This design was run with modified .lib files in place of the original ASAP7 PDK's. Gate delays, capacitances and power were changed (see the excerpt below), so these are not the results of the original ASAP7. The PDK's .lef, .gds and wire RC files are unchanged.

===== config.mk =====
export PLATFORM = asap7
export DESIGN_NAME = morse_tx
export DESIGN_NICKNAME = d
export VERILOG_FILES = /design/src/rtl/morse_tx.sv
export SDC_FILE = /design/constraint.sdc
export NUM_CORES = 1
export LEC_CHECK = 0
export BC_NLDM_LIB_FILES = /design/modified/asap7sc7p5t_AO_RVT_FF_nldm_211120.lib /design/modified/asap7sc7p5t_INVBUF_RVT_FF_nldm_220122.lib /design/modified/asap7sc7p5t_OA_RVT_FF_nldm_211120.lib /design/modified/asap7sc7p5t_SIMPLE_RVT_FF_nldm_211120.lib /design/modified/asap7sc7p5t_SEQ_RVT_FF_nldm_220123.lib
export BUFFER_PORTS_ARGS = -buffer_cell BUFx2_ASAP7_75t_R
export CAP_MARGIN = 20
export CORE_ASPECT_RATIO = 0.8
export CORE_MARGIN = 3
export CORE_UTILIZATION = 30
export CORNER = BC
export DETAILED_ROUTE_END_ITERATION = 16
export SYNTH_ARGS = -nofsm -noshare
export SYNTH_HDL_FRONTEND = slang
export SYNTH_SLANG_ARGS = --single-unit

===== constraint.sdc =====
# times in ps, capacitances in fF
create_clock -name clock -period 430 [get_ports clock]
set_clock_uncertainty 20 [all_clocks]
set_input_delay 21.5 -clock clock [delete_from_list [all_inputs] [get_ports clock]]
set_output_delay 21.5 -clock clock [all_outputs]
set_load 0.5 [all_outputs]

===== src/rtl/morse_tx.sv =====
// morse_tx: parametrised Morse letter transmitter with start/busy/done handshake.
// Optional build macro MORSE_TX_REPEAT_EN adds the repeat_en input ("repeat" is a
// reserved word in SystemVerilog), which replays the latched letter after each gap.
module morse_tx #(
   parameter int PATTERN_W = 16,
   parameter int LEN_W     = 5,
   parameter int SEL_W     = 3,
   parameter int TICK_DIV  = 25000000,
   parameter int GAP_UNITS = 3
) (
   input  logic             clock,
   input  logic             reset,
   input  logic             start,
   input  logic [SEL_W-1:0] letter,
`ifdef MORSE_TX_REPEAT_EN
   input  logic             repeat_en,
`endif
   output logic             busy,
   output logic             done,
   output logic             out
);

   localparam int unsigned DIV_W = (TICK_DIV > 1) ? $clog2(TICK_DIV) : 1;
   localparam logic [DIV_W-1:0] DIV_MAX = DIV_W'(TICK_DIV - 1);
   localparam logic [LEN_W-1:0] GAP_L   = LEN_W'(GAP_UNITS);

   // LOAD separates acceptance from the first unit so busy/out start one cycle later.
   typedef enum logic [1:0] {IDLE, LOAD, SHIFT, GAP} state_t;

   state_t               state, state_nx;
   logic [PATTERN_W-1:0] shift_q, shift_nx;
   logic [LEN_W-1:0]     unit_q, unit_nx;
   logic [DIV_W-1:0]     div_q, div_nx;
   logic                 done_q, done_nx;
   logic                 tick;
`ifdef MORSE_TX_REPEAT_EN
   logic [SEL_W-1:0]     sel_q, sel_nx;
`endif

   // Raw table entry, pattern right-aligned in the low len bits.
   function automatic logic [31:0] raw_bits(input logic [SEL_W-1:0] code);
      case (32'(code))
         0:       return 32'b10101;
         1:       return 32'b111;
         2:       return 32'b1010111;
         3:       return 32'b101010111;
         4:       return 32'b101110111;
         5:       return 32'b11101010111;
         6:       return 32'b1110101110111;
         7:       return 32'b11101110101;
         default: return 32'b0;
      endcase
   endfunction

   function automatic int unsigned raw_len(input logic [SEL_W-1:0] code);
      case (32'(code))
         0:       return 5;
         1:       return 3;
         2:       return 7;
         3, 4:    return 9;
         5, 7:    return 11;
         6:       return 13;
         default: return 0;
      endcase
   endfunction

   // MSB-align the pattern; overlong entries keep only their first PATTERN_W units.
   function automatic logic [PATTERN_W-1:0] align(input logic [SEL_W-1:0] code);
      int unsigned len;
      len = raw_len(code);
      if (len > PATTERN_W) return PATTERN_W'(raw_bits(code) >> (len - PATTERN_W));
      else                 return PATTERN_W'(raw_bits(code)) << (PATTERN_W - len);
   endfunction

   function automatic logic [LEN_W-1:0] eff_len(input logic [SEL_W-1:0] code);
      int unsigned len;
      len = raw_len(code);
      return LEN_W'((len > PATTERN_W) ? PATTERN_W : len);
   endfunction

   assign tick = (div_q == '0);

   // State and datapath registers, cleared asynchronously.
   always_ff @(posedge clock or posedge reset) begin
      if (reset) begin
         state   <= IDLE;
         shift_q <= '0;
         unit_q  <= '0;
         div_q   <= '0;
         done_q  <= 1'b0;
`ifdef MORSE_TX_REPEAT_EN
         sel_q   <= '0;
`endif
      end else begin
         state   <= state_nx;
         shift_q <= shift_nx;
         unit_q  <= unit_nx;
         div_q   <= div_nx;
         done_q  <= done_nx;
`ifdef MORSE_TX_REPEAT_EN
         sel_q   <= sel_nx;
`endif
      end
   end

   // Next-state, divider, shifter and unit counter logic.
   always_comb begin
      state_nx = state;
      shift_nx = shift_q;
      unit_nx  = unit_q;
      div_nx   = div_q;
      done_nx  = 1'b0;
`ifdef MORSE_TX_REPEAT_EN
      sel_nx   = sel_q;
`endif
      case (state)
         IDLE: begin
            if (start) begin
               shift_nx = align(letter);
               unit_nx  = eff_len(letter);
               div_nx   = DIV_MAX;
               state_nx = LOAD;
`ifdef MORSE_TX_REPEAT_EN
               sel_nx   = letter;
`endif
            end
         end
         LOAD: begin
            if (unit_q == '0) begin
               unit_nx  = GAP_L;
               state_nx = GAP;
            end else begin
               state_nx = SHIFT;
            end
         end
         SHIFT: begin
            div_nx = tick ? DIV_MAX : div_q - 1'b1;
            if (tick) begin
               shift_nx = shift_q << 1;
               unit_nx  = unit_q - 1'b1;
               if (unit_q == LEN_W'(1)) begin
                  unit_nx  = GAP_L;
                  state_nx = GAP;
               end
            end
         end
         GAP: begin
            div_nx = tick ? DIV_MAX : div_q - 1'b1;
            if (tick) begin
               unit_nx = unit_q - 1'b1;
               if (unit_q == LEN_W'(1)) begin
                  done_nx  = 1'b1;
                  state_nx = IDLE;
`ifdef MORSE_TX_REPEAT_EN
                  if (repeat_en) begin
                     shift_nx = align(sel_q);
                     unit_nx  = eff_len(sel_q);
                     state_nx = SHIFT;
                     if (eff_len(sel_q) == '0) begin
                        unit_nx  = GAP_L;
                        state_nx = GAP;
                     end
                  end
`endif
               end
            end
         end
         default: state_nx = IDLE;
      endcase
   end

   assign out  = (state == SHIFT) && shift_q[PATTERN_W-1];
   assign busy = (state == SHIFT) || (state == GAP);
   assign done = done_q;

endmodule

===== asap7_excerpts/config.mk =====
# Excerpt of asap7/config.mk
# A value set with ?= is a default, which the design's own settings replace.
export DONT_USE_CELLS          = *x1p*_ASAP7* *xp*_ASAP7*
export DONT_USE_CELLS          += SDF* ICG*
export MIN_ROUTING_LAYER       ?= M2
export MIN_CLK_ROUTING_LAYER   ?= M4
export MAX_ROUTING_LAYER       ?= M7

===== asap7_excerpts/tech.lef =====
# Excerpt of asap7/lef/asap7_tech_1x_201209.lef
LAYER M2
  TYPE ROUTING ;
  DIRECTION HORIZONTAL ;
  WIDTH 0.018 ;
  PITCH 0.045 0.036 ;
END M2
LAYER M3
  TYPE ROUTING ;
  DIRECTION VERTICAL ;
  PITCH 0.036 ;
  WIDTH 0.018 ;
END M3
LAYER M4
  TYPE ROUTING ;
  DIRECTION HORIZONTAL ;
  PITCH 0.048 ;
  WIDTH 0.024 ;
END M4
LAYER M5
  TYPE ROUTING ;
  DIRECTION VERTICAL ;
  PITCH 0.048 ;
  WIDTH 0.024 ;
END M5
LAYER M6
  TYPE ROUTING ;
  DIRECTION HORIZONTAL ;
  PITCH 0.064 ;
  WIDTH 0.032 ;
END M6
LAYER M7
  TYPE ROUTING ;
  DIRECTION VERTICAL ;
  PITCH 0.064 ;
  WIDTH 0.032 ;
  TYPE ROUTING ;
  DIRECTION VERTICAL ;
END M7
# Excerpt of asap7/lef/asap7sc7p5t_28_R_1x_220121a.lef
SITE asap7sc7p5t
  CLASS CORE ;
  SIZE 0.054 BY 0.270 ;
END asap7sc7p5t

===== asap7_excerpts/setRC.tcl =====
# Excerpt of asap7/setRC.tcl
# kohm/um and fF/um, for estimates until the routed wires are extracted.
set_layer_rc -layer M2 -resistance 4.62311E-02 -capacitance 1.84542E-01
set_layer_rc -layer M3 -resistance 3.63251E-02 -capacitance 1.53955E-01
set_layer_rc -layer M4 -resistance 2.03083E-02 -capacitance 1.89434E-01
set_layer_rc -layer M5 -resistance 1.93005E-02 -capacitance 1.71593E-01
set_layer_rc -layer M6 -resistance 1.18619E-02 -capacitance 1.76146E-01
set_layer_rc -layer M7 -resistance 1.25311E-02 -capacitance 1.47030E-01
set_wire_rc -signal -resistance 3.23151E-02 -capacitance 1.73323E-01
set_wire_rc -clock -resistance 5.13971E-02 -capacitance 1.44549E-01

===== asap7_excerpts/modified/cells.lib =====
/* Modified .lib (not the original ASAP7 values) */
/* An excerpt, not the whole library; the values are the modified ones that the flow read. It holds,
   for a selection of cell families, the type with the most total area after synthesis of run 1.
   Some cells of the worst setup path after layout of run 1 are included. Some of that path's arcs
   have their delay table, with only the index points near the path's slews and loads. The other
   tables are samples, cut to their first index points. All files have the units and conditions of
   the first. Other cells, attributes and tables are omitted. */
/* /design/modified/asap7sc7p5t_AO_RVT_FF_nldm_211120.lib (modified) */
library (asap7sc7p5t_AO_RVT_FF_nldm_211120) {
  delay_model : table_lookup;
  capacitive_load_unit (1,ff);
  leakage_power_unit : "1pW";
  time_unit : "1ps";
  voltage_unit : "1V";
  nom_voltage : 0.77;
  lu_table_template (delay_template_7x7_x1) {
    variable_1 : input_net_transition;
    variable_2 : total_output_net_capacitance;
  }
  power_lut_template (power_template_7x7_x1) {
    variable_1 : input_transition_time;
    variable_2 : total_output_net_capacitance;
  }
  cell (AO21x1_ASAP7_75t_R) {
    area : 0.08748;
    leakage_power () {
      value : 63.1516;
    }
    pin (Y) {
      direction : output;
      function : "(A1 * A2) + (B)";
      max_capacitance : 46.08;
      timing () {
        related_pin : "A1";
        timing_sense : positive_unate;
        timing_type : combinational;
        cell_rise (delay_template_7x7_x1) {
          index_1 ("5, 10");
          index_2 ("0.72, 1.44, 2.88");
          values ( \
            "9.47523, 11.2232, 14.3541", \
            "10.1499, 11.9007, 15.0275" \
          );
        }
      }
      internal_power () {
        related_pin : "B";
        when : "(!A1 * !A2)";
        rise_power (power_template_7x7_x1) {
          index_1 ("5, 10, 20");
          index_2 ("0.72, 1.44, 2.88");
          values ( \
            "0.142002, 0.148682, 0.154476", \
            "0.135183, 0.140681, 0.146677", \
            "0.131191, 0.136174, 0.142507" \
          );
        }
      }
    }
    pin (A1) {
      direction : input;
      capacitance : 0.496006;
    }
    pin (A2) {
      direction : input;
      capacitance : 0.507338;
    }
    pin (B) {
      direction : input;
      capacitance : 0.50757;
    }
  }
}
/* /design/modified/asap7sc7p5t_INVBUF_RVT_FF_nldm_220122.lib (modified) */
library (asap7sc7p5t_INVBUF_RVT_FF_nldm_211120) {
  lu_table_template (delay_template_7x7_x1) {
    variable_1 : input_net_transition;
    variable_2 : total_output_net_capacitance;
  }
  cell (BUFx2_ASAP7_75t_R) {
    area : 0.0729;
    leakage_power () {
      value : 74.8016;
    }
    pin (Y) {
      direction : output;
      function : "A";
      max_capacitance : 92.16;
      timing () {
        related_pin : "A";
        timing_sense : positive_unate;
        timing_type : combinational;
        cell_rise (delay_template_7x7_x1) {
          index_1 ("5, 10");
          index_2 ("1.44, 2.88");
          values ( \
            "8.72644, 10.2991", \
            "9.775, 11.3437" \
          );
        }
      }
    }
    pin (A) {
      direction : input;
      capacitance : 0.611665;
    }
  }
  cell (INVx1_ASAP7_75t_R) {
    area : 0.04374;
    leakage_power () {
      value : 26.093;
    }
    pin (Y) {
      direction : output;
      function : "!A";
      max_capacitance : 46.08;
      timing () {
        related_pin : "A";
        timing_sense : negative_unate;
        timing_type : combinational;
        cell_rise (delay_template_7x7_x1) {
          index_1 ("80, 160");
          index_2 ("2.88, 5.76, 11.52");
          values ( \
            "29.4382, 42.0274, 60.8874", \
            "39.8399, 57.0176, 82.2087" \
          );
        }
      }
    }
    pin (A) {
      direction : input;
      capacitance : 0.629019;
    }
  }
}
/* /design/modified/asap7sc7p5t_OA_RVT_FF_nldm_211120.lib (modified) */
library (asap7sc7p5t_OA_RVT_FF_nldm_211120) {
  lu_table_template (delay_template_7x7_x1) {
    variable_1 : input_net_transition;
    variable_2 : total_output_net_capacitance;
  }
  cell (OA21x2_ASAP7_75t_R) {
    area : 0.10206;
    leakage_power () {
      value : 75.7715;
    }
    pin (Y) {
      direction : output;
      function : "(A1 * B) + (A2 * B)";
      max_capacitance : 92.16;
      timing () {
        related_pin : "A1";
        timing_sense : positive_unate;
        timing_type : combinational;
        cell_rise (delay_template_7x7_x1) {
          index_1 ("5, 10, 20");
          index_2 ("1.44, 2.88, 5.76");
          values ( \
            "10.8883, 12.65, 15.6676", \
            "11.9057, 13.6678, 16.6831", \
            "13.8563, 15.6003, 18.6094" \
          );
        }
      }
    }
    pin (A1) {
      direction : input;
      capacitance : 0.482318;
    }
    pin (A2) {
      direction : input;
      capacitance : 0.505822;
    }
    pin (B) {
      direction : input;
      capacitance : 0.49633;
    }
  }
}
/* /design/modified/asap7sc7p5t_SIMPLE_RVT_FF_nldm_211120.lib (modified) */
library (asap7sc7p5t_SIMPLE_RVT_FF_nldm_250407) {
  lu_table_template (delay_template_7x7) {
    variable_1 : input_net_transition;
    variable_2 : total_output_net_capacitance;
  }
  power_lut_template (power_template_7x7) {
    variable_1 : input_transition_time;
    variable_2 : total_output_net_capacitance;
  }
  cell (AND3x1_ASAP7_75t_R) {
    area : 0.08748;
    cell_leakage_power : 37.3997;
    leakage_power () {
      value : 37.3997;
    }
    pin (Y) {
      direction : output;
      function : "(A * B * C)";
      max_capacitance : 46.08;
    }
    pin (A) {
      direction : input;
      capacitance : 0.529191;
    }
    pin (B) {
      direction : input;
      capacitance : 0.496082;
    }
    pin (C) {
      direction : input;
      capacitance : 0.522788;
    }
  }
  cell (AND4x1_ASAP7_75t_R) {
    area : 0.10206;
    pin (Y) {
      direction : output;
      function : "(A * B * C * D)";
      max_capacitance : 46.08;
      timing () {
        related_pin : "B";
        timing_sense : positive_unate;
        timing_type : combinational;
        cell_rise (delay_template_7x7) {
          index_1 ("20, 40, 80");
          index_2 ("0.72, 1.44, 2.88");
          values ( \
            "28.5567, 32.0987, 38.0424", \
            "32.3725, 36.0165, 42.0879", \
            "38.0802, 41.8044, 47.9341" \
          );
        }
      }
    }
    pin (A) {
      direction : input;
      capacitance : 0.532648;
    }
    pin (B) {
      direction : input;
      capacitance : 0.497226;
    }
    pin (C) {
      direction : input;
      capacitance : 0.49581;
    }
    pin (D) {
      direction : input;
      capacitance : 0.510345;
    }
  }
  cell (NAND2x1_ASAP7_75t_R) {
    area : 0.08748;
    cell_leakage_power : 37.9719;
    leakage_power () {
      value : 37.9719;
    }
    pin (Y) {
      direction : output;
      function : "(!A) + (!B)";
      max_capacitance : 46.08;
      timing () {
        related_pin : "B";
        timing_sense : negative_unate;
        timing_type : combinational;
        cell_rise (delay_template_7x7) {
          index_1 ("5, 10");
          index_2 ("0.72, 1.44, 2.88");
          values ( \
            "5.48206, 7.31464, 10.8039", \
            "6.86741, 8.72642, 12.2234" \
          );
        }
      }
    }
    pin (A) {
      direction : input;
      capacitance : 1.17609;
    }
    pin (B) {
      direction : input;
      capacitance : 1.1778;
    }
  }
  cell (NOR2x1_ASAP7_75t_R) {
    area : 0.08748;
    cell_leakage_power : 28.4412;
    leakage_power () {
      value : 28.4412;
    }
    pin (Y) {
      direction : output;
      function : "(!A * !B)";
      max_capacitance : 46.08;
      timing () {
        related_pin : "A";
        timing_sense : negative_unate;
        timing_type : combinational;
        cell_rise (delay_template_7x7) {
          index_1 ("5, 10");
          index_2 ("0.72, 1.44");
          values ( \
            "5.49154, 7.02048", \
            "6.47794, 8.05568" \
          );
        }
      }
    }
    pin (A) {
      direction : input;
      capacitance : 0.99139;
    }
    pin (B) {
      direction : input;
      capacitance : 1.00481;
    }
  }
  cell (OR2x2_ASAP7_75t_R) {
    area : 0.08748;
    pin (Y) {
      direction : output;
      function : "(A) + (B)";
      max_capacitance : 92.16;
      timing () {
        related_pin : "A";
        timing_sense : positive_unate;
        timing_type : combinational;
        cell_rise (delay_template_7x7) {
          index_1 ("40, 80, 160");
          index_2 ("11.52, 23.04");
          values ( \
            "33.7389, 47.5222", \
            "39.0079, 52.7929", \
            "46.0959, 59.7892" \
          );
        }
      }
    }
    pin (A) {
      direction : input;
      capacitance : 0.424848;
    }
    pin (B) {
      direction : input;
      capacitance : 0.423311;
    }
  }
  cell (OR3x1_ASAP7_75t_R) {
    area : 0.08748;
    cell_leakage_power : 40.7718;
    leakage_power () {
      value : 40.7718;
    }
    pin (Y) {
      direction : output;
      function : "(A) + (B) + (C)";
      max_capacitance : 46.08;
    }
    pin (A) {
      direction : input;
      capacitance : 0.483734;
    }
    pin (B) {
      direction : input;
      capacitance : 0.453758;
    }
    pin (C) {
      direction : input;
      capacitance : 0.478238;
    }
  }
  cell (TIEHIx1_ASAP7_75t_R) {
    area : 0.04374;
    cell_leakage_power : 0.441071;
    leakage_power () {
      value : 0.441071;
    }
    pin (H) {
      direction : output;
      function : "1";
    }
  }
  cell (XOR2x2_ASAP7_75t_R) {
    area : 0.16038;
    cell_leakage_power : 67.8196;
    leakage_power () {
      value : 67.8196;
    }
    pin (Y) {
      direction : output;
      function : "(A * !B) + (!A * B)";
      max_capacitance : 92.16;
      timing () {
        related_pin : "B";
        timing_sense : non_unate;
        timing_type : combinational;
        cell_fall (delay_template_7x7) {
          index_1 ("10, 20");
          index_2 ("1.44, 2.88");
          values ( \
            "23.9566, 27.0473", \
            "26.7516, 29.8398" \
          );
        }
      }
      internal_power () {
        related_pin : "B";
        rise_power (power_template_7x7) {
          index_1 ("5, 10");
          index_2 ("1.44, 2.88");
          values ( \
            "1.33895, 1.35294", \
            "1.32628, 1.34309" \
          );
        }
      }
    }
    pin (A) {
      direction : input;
      capacitance : 1.09541;
    }
    pin (B) {
      direction : input;
      capacitance : 1.18991;
    }
  }
}
/* /design/modified/asap7sc7p5t_SEQ_RVT_FF_nldm_220123.lib (modified) */
library (asap7sc7p5t_SEQ_RVT_FF_nldm_220123) {
  lu_table_template (delay_template_7x7) {
    variable_1 : input_net_transition;
    variable_2 : total_output_net_capacitance;
  }
  power_lut_template (passive_power_template_7x1) {
    variable_1 : input_transition_time;
  }
  cell (DFFASRHQNx1_ASAP7_75t_R) {
    area : 0.37908;
    leakage_power () {
      value : 158.257;
    }
    pin (QN) {
      direction : output;
      function : "IQN";
      max_capacitance : 46.08;
      timing () {
        related_pin : "CLK";
        timing_sense : non_unate;
        timing_type : rising_edge;
        cell_fall (delay_template_7x7) {
          index_1 ("5, 10, 20, 40");
          index_2 ("5.76, 11.52, 23.04, 46.08");
          values ( \
            "52.4426, 66.8909, 92.6823, 142.525", \
            "53.8702, 68.3179, 94.0872, 143.912", \
            "56.4789, 70.9241, 96.6884, 146.482", \
            "60.3341, 74.7882, 100.584, 150.425" \
          );
        }
      }
    }
    pin (CLK) {
      direction : input;
      capacitance : 0.543404;
      internal_power () {
        when : "(!D * !RESETN * !SETN * !QN)";
        rise_power (passive_power_template_7x1) {
          index_1 ("5, 10");
          values ( \
            "0.42816, 0.421965" \
          );
        }
      }
    }
    pin (D) {
      direction : input;
      capacitance : 0.673303;
    }
    pin (RESETN) {
      direction : input;
      capacitance : 0.867142;
    }
    pin (SETN) {
      direction : input;
      capacitance : 1.25762;
    }
    ff (IQN,IQNN) {
      clear : "!SETN";
      clocked_on : "CLK";
      next_state : "!D";
      preset : "!RESETN";
    }
  }
}

The following results are with the modified .lib, not the original.
-- Yosys cells after proc, flatten, opt, wreduce, memory -nomap -nowiden
Memories as Yosys holds them, arrays and structs flattened.
Index checks and enable logic that the tools add are counted.
- register bits: 49
- ROM bits: 192
- word-level logic and storage cells: 73
- memories kept: 4
- memory list (name ; depth ; bits a word ; rd ports ; clocked after memory_dff ; write ports ; RTL line ; text):
    (name not given) ; 8 ; 9 ; 1 ; 0 ; 0 ; 42 ; case (32'(code))
    (name not given) ; 8 ; 9 ; 1 ; 0 ; 0 ; 42 ;
    (name not given) ; 8 ; 3 ; 1 ; 0 ; 0 ; 56 ; case (32'(code))
    (name not given) ; 8 ; 3 ; 1 ; 0 ; 0 ; 56 ;
- $add $sub $neg: 4
- $lt $le $gt $ge: 2
- equality and inequality tests: 10
- shifts and indexed selects: 2
- mux-type cells: 34
- reduce and logical (&&, ||, !) cells: 12
- operator list (kind ; count):
    2-to-1 mux 32 bit ; 7
    2-to-1 mux 16 bit ; 6
    greater-than comparator 32 x 5 -> 1 bit, second input constant ; 2
    2-to-1 mux 25 bit ; 2
    case mux 25 bit (2 select lines) ; 1
    case mux 16 bit (2 select lines) ; 1
    << shifter 16 x 32 -> 16 bit ; 1
    right shift 32 x 32 -> 16 bit ; 1
    subtractor 32 x 5 -> 32 bit, second input constant ; 1
    subtractor 5 x 32 -> 32 bit, first input constant ; 1
    2-to-1 mux 5 bit ; 6
    logical NOT 25 bit ; 1
    subtractor 25 x 1 -> 25 bit, second input constant ; 1
    case mux 5 bit (4 select lines) ; 1
    inequality test 2 bit, second input constant ; 6
    2-to-1 mux 2 bit ; 5
    case mux 2 bit (4 select lines) ; 1
    == test 5 x 1 -> 1 bit, second input constant ; 1
    logical NOT 5 bit ; 1
    AND reduction 5 bit ; 1
    subtractor 5 x 1 -> 5 bit, second input constant ; 1
    == test 2 bit, second input constant ; 2
    2-to-1 mux 1 bit ; 4
    AND reduction 4 bit ; 1
    8 further kinds ; 9

-- Depth between registers and ports, before layout
Gate-level depths: netlist of run 1.
An unclocked memory read counts as a cell.
- word-level depth: 11
- depth in mapped cells: 8

-- Least setup slack after synthesis of run 1
Ideal clock, no wire load.
- kind: reg-to-reg
- start: register div_q[17]
- end: register div_q[23]
- setup time: 13.6 ps
- arrival: 195.2 ps
- required time: 396.4 ps
- setup slack: 201.2 ps
- stages on the path, launching flop included: 6
- buffers on the path: 0
- path through: DFFASRHQNx1 -> AND5x1 -> AND5x2 -> AND4x1 -> AND3x1 -> AO21x1
- word-level cells in the longest chain between the ends: 3
- RTL lines (item ; RTL line ; text):
    start: declaration ; 33 ; logic [DIV_W-1:0] div_q, div_nx;
    start signal: assignment ; 98 ; div_q <= div_nx;
    subtractor 25 x 1 -> 25 bit or logical NOT 25 bit (tied branches) ; 137, 148, 81 ;
    2-to-1 mux 25 bit (*) ; 137, 148 ;
    case mux 25 bit (2 select lines) (*) ; 116 ; case (state)
Mark *: on every way between the ends. The rest lies on a longest branch, timed or not.
A chain may end at the register's enable or synchronous reset.

-- Worst setup path in the final report of run 1
- start: register state[1]
- end: register div_q[22]
- word-level cells in the longest chain between the ends: 4
- RTL lines (item ; RTL line ; text):
    start: declaration ; 30 ; state_t state, state_nx;
    start signal: assignment ; 95 ; state <= state_nx;
    == test 2 bit ; 116 ;
    OR reduction 2 bit (no line) ; -- ;
    nonzero test 2 bit (no line) ; -- ;
    AND reduction 2 bit (no line) ; -- ;
Several ways; a longest one is shown, not always the timed one.

-- Cells and area after synthesis of run 1, for the excerpt's cell types
- instances and area (library cell ; count ; area of all instances (sq um)):
    DFFASRHQNx1 ; 47 ; 17.817
    AO21x1 ; 23 ; 2.012
    XOR2x2 ; 12 ; 1.925
    AND3x1 ; 21 ; 1.837
    NAND2x1 ; 19 ; 1.662
    AND4x1 ; 16 ; 1.633
    INVx1 ; 33 ; 1.443
    BUFx2 ; 17 ; 1.239
    OA21x2 ; 12 ; 1.225
    NOR2x1 ; 7 ; 0.612
    OR3x1 ; 7 ; 0.612
    OR2x2 ; 2 ; 0.175
    TIEHIx1 ; 1 ; 0.044
    other types (18) ; 67 ; 8.631
    all cells ; 284 ; 40.868

-- Cell delays on the worst setup path of the routed design of run 1
With extracted wires. A load is pins plus wire; the timer also models wire resistance, so a delay can differ from the table's value at that load.
- kind: reg-to-reg
- launch clock arrival: 28.3 ps
- arcs (library cell ; timing arc ; edges ; input wire delay (ps) ; input transition (ps) ; load (fF) ; arc delay (ps)):
    DFFASRHQNx1 ; CLK -> QN ; rise -> fall ; 0.0 ; 12.9 ; 16.25 ; 78.4
    INVx1 ; A -> Y ; fall -> rise ; 2.3 ; 88.6 ; 10.71 ; 59.7
    OR2x2 ; A -> Y ; rise -> rise ; 1.0 ; 85.7 ; 14.38 ; 41.1
    AND4x1 ; B -> Y ; rise -> rise ; 3.8 ; 46.5 ; 1.33 ; 36.3
    XOR2x2 ; B -> Y ; rise -> fall ; 0.2 ; 18.1 ; 1.22 ; 25.7
    NAND2x1 ; B -> Y ; fall -> rise ; 0.1 ; 9.9 ; 0.73 ; 6.9
- arrival: 283.8 ps
- required time: 426.6 ps
- setup slack: 142.7 ps

The following results are with the modified .lib, not the original.
==> out/summary.txt, run 1 <==
Status -> finished, final reports clean
Slew Viols, Final -> 0
Crit path max fanout -> 21
Drt total wl -> 734 µm
Sw Ratio -> 29.6%
CTS buffer count -> 5
Placed Instances -> 396
Avg Cell Area, Syn -> 0.144 µm²
Share of power burned in the clock network -> 15.1%
Routed M4 length -> 45 µm
Port bufs -> 8
Switching pwr -> 0.173 mW
Maximum number of pins on one net before global-route repair -> 48
Vias in the first global route -> 2380
H-Tree Depth -> 2
Final nets -> 341
Routed len/inst -> 1.79 µm
Boundary pin count -> 9
GPL Wtd Cong -> 0.522
Total track usage -> 2.82%
Pwr Density -> 12800 nW/µm²
Worst r2r src -> state[1]$_DFFE_PP0P_
FF+latch count, synth -> 47
Peak Freq -> 3480 MHz
Cell internal pwr -> 0.412 mW
CTS resizes -> 0
Fin Setup TNS -> 0 ps
Crit path kind -> register to register
Worst Hold Class -> input pin to asynchronous set/reset pin
Count of final setup violators -> 0
Initial Util -> 31.4%
WL M3 -> 321 µm
CTS root buf -> BUFx4
Fin. Hold Viols -> 0
Crit path DAT -> 284 ps
Share of total power in sequential cells -> 53.3%
Synth cell types -> 31
Synth warn -> 1
Combinational fraction of design power -> 31.6%
First-pass GRT wire length -> 1.19 mm
Clock-pin slew on the worst setup and hold paths -> 15 ps
Worst-path cell chain -> INVx1 > OR2x2 > AND4x1 > XOR2x2 > NAND2x1
Final ANT Viol Nets -> 0
Fin cells -> 410
Die W -> 19.0 µm
Dpl hpwl -> 520 µm
CP Data Required Time -> 427 ps
Layout area overhead -> 11.7%
Drt pass-1 iters -> 3
Layout cell share with drive strength beyond 1 -> 23.5%
Die height -> 16.4 µm
Worst-Skew Late Latency -> 30 ps
Total die area -> 313 µm²
M2 wire length -> 344 µm
Peak VDD IR -> 2.24 mV
CP Capture Type -> register
Min Tclk post-route -> 287 ps
Max incr delay on CP -> 78 ps
Startpoint Class -> register
CTS sink cnt -> 47
Drt via density -> 6.87
RSZ-0062 raised after global routing -> false
Netlist Area Pre-Place -> 40.9 µm²
Drt first-iter violations -> 77
Drt drc -> 0
Crit-path slowest cell -> DFFASRHQNx1
Worst setup path startpoint -> state[1]$_DFFE_PP0P_
Post-CTS Repair Setup Buffers -> 0
Worst-Margin Slew -> 100 ps
Seq/Total Area, Yosys -> 43.6%
Leakage -> 15.1 nW
Hold_buf cts -> 6
Slew margin rel. -> 68.6%
CTS tree -> built
Core Region -> 130 µm²
GRT overflow -> 0
Max-Cap Viols -> 0
Diodes inserted -> 0
Post-Syn Instances -> 284
Commonest non-fill, non-tap cells in the layout -> 47 x DFFASRHQNx1, 47 x TIEHIx1, 33 x INVx1
Clk buf depth -> 2
Final critical-path share of the clock period -> 66.8%
Site Rows -> 37
Via count of the routed design -> 2817
[area by class of cell]
cell class                      count  area [µm²]
Inverter                           33        1.44
Sequential cell                    47        17.8
Tap cell                           74        2.16
Fill cell                         636        84.4
Clock buffer                        7       0.656
Multi-Input combinational cell    186        20.3
Tie cell                           47        2.06
Timing Repair Buffer               15        1.11
Clock inverter                      1      0.0729
[routing by layer]
metal  vias to the layer above  share of wire [%]  track usage, %
M3                         124                 44            4.73
M6                           0                  0               0
M1                        1050                  -               -
M4                          11                6.1           0.732
M2                        1632                 47            7.38
M5                           0                3.1           0.920
M7                           -                  0               0
[registers in the layout (all words and copies together), names as in the netlist]
name / flops
div_q: 25
shift_q: 14
unit_q: 5
state: 2
done: 1
[through the flow]
stage	setup slack [ps]	util, %	power, mW	hold WS (ps)	cell area (µm²)
floorplan	201	-	0.484	10.8	42.9
global placement	152	34.2	0.499	12.4	44.5
detailed placement	145	34.2	0.499	12.8	44.5
CTS	144	35.1	0.586	1.06	45.6
global route	132	35.1	0.603	1.86	45.6
finish	143	35.1	0.585	0.427	45.6
[cells in the mapped netlist, drive strengths merged]
library cell	number	area share [%]
AND2	13	2.8
AND3	22	4.7
AND4	18	4.6
AND5	5	2.7
AO21	23	4.9
AO22	11	3.5
AO221	1	0.36
AO32	3	0.86
AOI21	7	2.0
AOI211	1	0.43
AOI22	6	2.1
BUF	17	3.0
DFFASRHQN	47	44
INV	33	3.5
NAND2	19	4.1
NOR2	7	1.5
OA21	12	3.0
OA211	4	1.1
OA22	2	0.71
OA33	1	0.36
OAI21	3	0.86
OAI22	1	0.36
OR2	2	0.43
OR3	7	1.5
OR4	2	0.50
TIEHI	1	0.11
XNOR2	4	1.6
XOR2	12	4.7
[logic make-up (layout without fill, tap and decap cells)]
| group | Yosys count | in the layout | synth area share (%) |
|---|---|---|---|
| and+or+nand+nor | 95 | 95 | 22.8 |
| AOI/OAI and AO/OA | 75 | 75 | 20.7 |
| buffers and inverters | 50 | 56 | 6.56 |
| DFF | 47 | 47 | 43.6 |
| xor gates and xnor gates | 16 | 16 | 6.28 |
| other | 1 | 47 | 0.107 |
[power groups by stage]
stage	logic (mW)	clock network, mW	registers, mW
after floorplan	0.178	0	0.306
after global placement	0.183	0	0.315
after detailed placement	0.183	0	0.316
after CTS	0.185	0.0901	0.312
after global routing	0.194	0.0941	0.315
final	0.185	0.0883	0.311
[critical path: cells and delay by family, from the launching register on]
kind	cells	cell delay (ps)
DFF	1	78
buffers and inverters	1	60
xor gates and xnor gates	1	26
and+or+nand+nor	3	84
[worst paths after layout]
check	slack [ps]	cells past startpoint	end
hold / removal	0.4	5	div_q[12]$_DFFE_PP0P_
setup reg to reg	143	5	div_q[22]$_DFFE_PP0P_
setup / recovery	143	5	div_q[22]$_DFFE_PP0P_
hold reg to reg	13	1	shift_q[13]$_DFFE_PP0P_
min in group clock	1	4	shift_q[9]$_DFFE_PP0P_
max in group asynchronous	359	5	unit_q[0]$_DFFE_PP0P_
Note: power is estimated with default switching activity, not from simulation.
==> run 2, diff against run 1 <==
==> constraint.sdc (replaced) <==
# times in ps, capacitances in fF
create_clock -name clock -period 239 [get_ports clock]
set_clock_uncertainty 20 [all_clocks]
set_input_delay 11.95 -clock clock [delete_from_list [all_inputs] [get_ports clock]]
set_output_delay 11.95 -clock clock [all_outputs]
set_load 0.5 [all_outputs]
The following results are with the modified .lib, not the original.
==> run 2 against run 1 <==
The run now ends with negative hold slack unresolved. Combinational power increased by 120%. Clock power grew 78%. Highest routed layer unchanged. Worst setup slack lost 140 ps. Sequential cell count did not move. Die area is the same. Cell area is 6.1% higher. Via count grew 5.2%. Final cell count grew 7.3%. Critical path depth unchanged. Global-route usage is 0.16 points higher. Largest power group unchanged. Non-clock buffer count is 30 higher.
==> out/summary.txt, run 2 (same netlist as run 1, synthesis figures left out) <==
Fin Setup TNS -> 0 ps
Worst-path cell chain -> AND5x2 > AND5x2 > AND4x1 > AND3x1 > AO21x1
Boundary pin count -> 9
Vias in the first global route -> 2614
Leakage -> 17.4 nW
H-Tree Depth -> 2
Fin. Hold Viols -> 4
Final ANT Viol Nets -> 0
Crit-path slowest cell -> DFFASRHQNx1
First-pass GRT wire length -> 1.25 mm
Worst-Margin Slew -> 87.4 ps
Register Area -> 17.8 µm²
Final critical-path share of the clock period -> 97.8%
Core Region -> 130 µm²
Final nets -> 371
Combinational fraction of design power -> 37.0%
Final WS setup -> 5.33 ps
Dpl hpwl -> 544 µm
Maximum number of pins on one net before global-route repair -> 48
Slew margin rel. -> 72.7%
CP Data Required Time -> 237 ps
Multi-input logic area -> 20.6 µm²
Die W -> 19.0 µm
CP bufs+invs -> 0
Port bufs -> 8
CTS buffer count -> 5
Util after Layout -> 37.3%
Count of final setup violators -> 0
CP Capture Type -> register
Max incr delay on CP -> 46 ps
Hold slack -> -0.439 ps
Largest registers -> div_q: 25 flops, shift_q: 14 flops, unit_q: 5 flops
Crit path kind -> register to register
Peak VDD IR -> 4.13 mV
Peak Freq -> 4280 MHz
Clk buf depth -> 2
GRT overflow -> 0
Layout area overhead -> 18.5%
Drt pass-1 iters -> 2
Max reg flops -> 25
Setup WS pre-CTS -> -1.56 ps
FF-to-FF path depth -> 5
RSZ-0062 raised after global routing -> false
Share of power burned in the clock network -> 14.1%
Switching pwr -> 0.325 mW
Layout cell share with drive strength beyond 1 -> 30.1%
Total die area -> 313 µm²
Slew Viols, Final -> 0
Total power -> 1.11 mW
Drt via density -> 6.74
GPL Wtd Cong -> 0.535
Sw Ratio -> 29.3%
FILL cells -> 641
Worst Hold Class -> input pin to asynchronous set/reset pin
Site Rows -> 37
Share of total power in sequential cells -> 48.9%
Violated checks -> negative hold slack
Drt first-iter violations -> 68
Critical Path Stages -> 5
Delay-heaviest family, CP -> simple AND/OR/NAND/NOR gates
Startpoint Class -> register
CTS root buf -> BUFx4
Commonest non-fill, non-tap cells in the layout -> 47 x DFFASRHQNx1, 47 x TIEHIx1, 33 x INVx1
Drt drc -> 0
Initial Util -> 31.4%
Via count of the routed design -> 2964
Crit path max fanout -> 6
Clock-pin slew on the worst setup and hold paths -> 15 ps
Crit path DAT -> 232 ps
Worst-Skew Late Latency -> 30 ps
CTS tree -> built
Max-Cap Viols -> 0
Reg with most FFs -> div_q
Total track usage -> 2.98%
Routed len/inst -> 1.76 µm
Status -> finished, violations left
Cell internal pwr -> 0.784 mW
Die height -> 16.4 µm
Diodes inserted -> 0
CTS sink cnt -> 47
Pwr Density -> 22900 nW/µm²
Most common cell on crit path -> AND5x2
Drt total wl -> 775 µm
Min Tclk post-route -> 234 ps
run 2: cell types whose count changed in the layout (fill, tap and decap cells not counted):
| cell | delta |
|---|---|
| BUFx2 | +7 |
| AND5x1 | -1 |
| AND5x2 | +1 |
| AND3x4 | +1 |
| AND3x2 | -1 |
| BUFx3 | +23 |
run 2: power by group through the flow:
stage                     Clock, mW  Sequential, mW  Combinational [mW]
after detailed placement          0           0.551               0.387
after CTS                     0.161           0.543               0.393
after global routing          0.168           0.547               0.428
after floorplan                   0           0.550               0.321
after global placement            0           0.550               0.386
final                         0.157           0.542               0.410
run 2: layer usage:
| metal | track usage (%) | routed length, µm | vias to the layer above |
|---|---|---|---|
| M6 | 0 | 0 | 0 |
| M5 | 0.933 | 20 | 0 |
| M3 | 5.26 | 350 | 116 |
| M7 | 0 | 0 | - |
| M2 | 7.59 | 357 | 1727 |
| M4 | 0.707 | 46 | 11 |
| M1 | - | - | 1110 |
run 2: tightest hold or removal path, stage by stage:
cell and delay [ps]:
BUFx2 7, BUFx2 8, BUFx2 8, INVx1 4, BUFx2 8, BUFx3 26
run 2: stage by stage:
step	cells	instance area (µm²)
6_report	440	48.4
5_1_grt	440	48.4
4_1_cts	437	48.1
3_5_place_dp	416	46.2
3_3_place_gp	416	46.2
2_1_floorplan	330	42.9
run 2: what timing repair did:
action / in CTS / in global routing
resized for setup: 1 / 1
setup buffers: 0 / 3
endpoints found under the setup margin: 6 / 9
hold buffers: 13 / 0
pin swaps: 0 / 3
endpoints found under the hold margin: 61 / 0
run 2: final timing paths:
| path | startpoint | end | slack (ps) |
|---|---|---|---|
| max reg2reg | div_q[0]$_DFFE_PP0P_ | div_q[23]$_DFFE_PP0P_ | 5 |
| max | div_q[0]$_DFFE_PP0P_ | div_q[23]$_DFFE_PP0P_ | 5 |
| min in group clock | letter[1] | unit_q[2]$_DFFE_PP0P_ | 1 |
| max in group asynchronous | reset | div_q[0]$_DFFE_PP0P_ | 173 |
| min | reset | div_q[10]$_DFFE_PP0P_ | -0.4 |
| min reg2reg | shift_q[4]$_DFFE_PP0P_ | shift_q[4]$_DFFE_PP0P_ | 13 |
run 2: area by class of cell:
| cell class | instances | share of cell area, % |
|---|---|---|
| Tap cell | 74 | 4.46 |
| Sequential cell | 47 | 36.8 |
| Clock buffer | 7 | 1.35 |
| Clock inverter | 1 | 0.151 |
| Tie cell | 47 | 4.24 |
| Inverter | 33 | 2.98 |
| Multi-Input combinational cell | 186 | 42.5 |
| Timing Repair Buffer | 45 | 7.50 |
==> run 3, diff against run 2 <==
==> constraint.sdc (replaced) <==
# times in ps, capacitances in fF
create_clock -name clock -period 290 [get_ports clock]
set_clock_uncertainty 20 [all_clocks]
set_input_delay 14.5 -clock clock [delete_from_list [all_inputs] [get_ports clock]]
set_output_delay 14.5 -clock clock [all_outputs]
set_load 0.5 [all_outputs]
The following results are with the modified .lib, not the original.
==> run 3 against run 2 <==
The flow now finishes without violations. Wire length fell by 3.9%. First-iteration DRC count is 25% lower. Sequential cell count unchanged. Final cell count shrank 5.0%. Non-clock buffer count fell by 22. Worst hold slack better by 2.7 ps. Critical path type unchanged.
==> out/summary.txt, run 3 (same netlist as run 1, synthesis figures left out) <==
Status -> finished, final reports clean
Crit path kind -> register to register
Slew margin rel. -> 62.4%
Max-Cap Viols -> 0
CTS sink cnt -> 47
Worst-Margin Slew -> 120 ps
Leakage -> 15.6 nW
Worst-Skew Late Latency -> 30 ps
Final nets -> 349
Crit path max fanout -> 9
FILL cells -> 625
HP Start -> letter[2]
Drt first-iter violations -> 51
Via count of the routed design -> 2748
Max reg flops -> 25
Worst r2r src -> div_q[16]$_DFFE_PP0P_
Largest registers -> div_q: 25 flops, shift_q: 14 flops, unit_q: 5 flops
RSZ-0062 raised after global routing -> false
Drt total wl -> 745 µm
Slew Viols, Final -> 0
Port bufs -> 8
Design area -> 46.2 µm²
Count of final setup violators -> 0
CP endpoint -> shift_q[14]$_DFFE_PP0P_
Placed Area -> 44.6 µm²
Drt drc -> 0
Peak Freq -> 4050 MHz
Diodes inserted -> 0
Util after Layout -> 35.6%
Post-CTS Repair Setup Buffers -> 0
CP Data Required Time -> 287 ps
Crit path DAT -> 245 ps
Initial Util -> 31.4%
Hold_buf cts -> 11
Routed len/inst -> 1.78 µm
CTS buffer count -> 5
Register Area -> 17.8 µm²
Commonest non-fill, non-tap cells in the layout -> 47 x DFFASRHQNx1, 47 x TIEHIx1, 33 x INVx1
Startpoint Class -> register
Final critical-path share of the clock period -> 85.2%
Fin Setup TNS -> 0 ps
Final ANT Viol Nets -> 0
First-pass GRT wire length -> 1.21 mm
Drt via density -> 6.57
H-Tree Depth -> 2
Total die area -> 313 µm²
R2r endpoint -> shift_q[14]$_DFFE_PP0P_
Fin. Hold Viols -> 0
Reg with most FFs -> div_q
CTS tree -> built
Core Region -> 130 µm²
R2R Setup Slk -> 43 ps
Die height -> 16.4 µm
CP Capture Type -> register
Die W -> 19.0 µm
Site Rows -> 37
GRT overflow -> 0
GPL Wtd Cong -> 0.532
FF-to-FF path depth -> 5
Worst Hold Class -> input pin to register
Pwr Density -> 18800 nW/µm²
Clk buf depth -> 2
Dpl hpwl -> 522 µm
Maximum number of pins on one net before global-route repair -> 48
Peak VDD IR -> 3.62 mV
CTS resizes -> 0
Total track usage -> 2.87%
Min Tclk post-route -> 247 ps
Clock-pin slew on the worst setup and hold paths -> 15 ps
Worst setup path startpoint -> div_q[16]$_DFFE_PP0P_
Vias in the first global route -> 2489
CTS root buf -> BUFx4
Layout area overhead -> 13.2%
Drt pass-1 iters -> 3
Boundary pin count -> 9
Multi-input logic area -> 20.3 µm²
Layout cell share with drive strength beyond 1 -> 25.3%
## run 3: changes by cell type in the layout (fill, tap and decap cells not counted), sizes merged
cell,delta
BUF,-24
INV,+2
## run 3: how the worst min path moves through the flow
stage | cells after the start | endpoint | slack, ps
CTS | 5 | shift_q[9]$_DFFE_PP0P_ | 1
global placement | 1 | shift_q[3]$_DFFE_PP0P_ | 13
finish | 5 | shift_q[9]$_DFFE_PP0P_ | 2
detailed placement | 1 | shift_q[4]$_DFFE_PP0P_ | 13
global route | 5 | shift_q[9]$_DFFE_PP0P_ | 2
floorplan | 2 | state[0]$_DFFE_PP0P_ | 4
## run 3: power by group
part	total (mW)	internal, mW	leakage (nW)	switching [mW]
Clock	0.132	0.0448	0.445	0.0871
Combinational	0.276	0.165	10.6	0.111
Sequential	0.461	0.398	4.63	0.0632
Total	0.869	0.608	15.6	0.261
## run 3: worst max-delay path: stages, from the launching register on
cell and delay, ps:
DFFASRHQNx1 50, AND5x1 48, AND5x2 45, AND3x2 39
AO22x1 17, AO22x1 12
## run 3: metrics by stage
step / cells / power, mW / hold slack, ps / setup slack (ps)
6_report: 418 / 0.869 / 2.21 / 42.8
5_1_grt: 418 / 0.897 / 1.61 / 37.5
4_1_cts: 417 / 0.872 / 1.23 / 45.1
3_5_place_dp: 398 / 0.739 / 13.1 / 46.9
3_3_place_gp: 398 / 0.738 / 12.5 / 49.2
2_1_floorplan: 330 / 0.718 / 3.82 / 61.2
## run 3: area by class of cell
cell class,count,share of cell area [%]
sequential,47,38.5
tap,74,4.67
timing repair buffer,23,3.72
tie,47,4.45
inverter,33,3.12
multi-input combinational,186,43.9
clock buffer,5,1.10
clock inverter,3,0.473
## run 3: per-layer routing
metal / up-vias / GRT usage, % / wire [µm]
M1: 1066 / - / -
M2: 1563 / 7.31 / 342
M3: 106 / 5.02 / 332
M4: 13 / 0.719 / 46
M5: 0 / 0.946 / 24
M6: 0 / 0 / 0
M7: - / 0 / 0
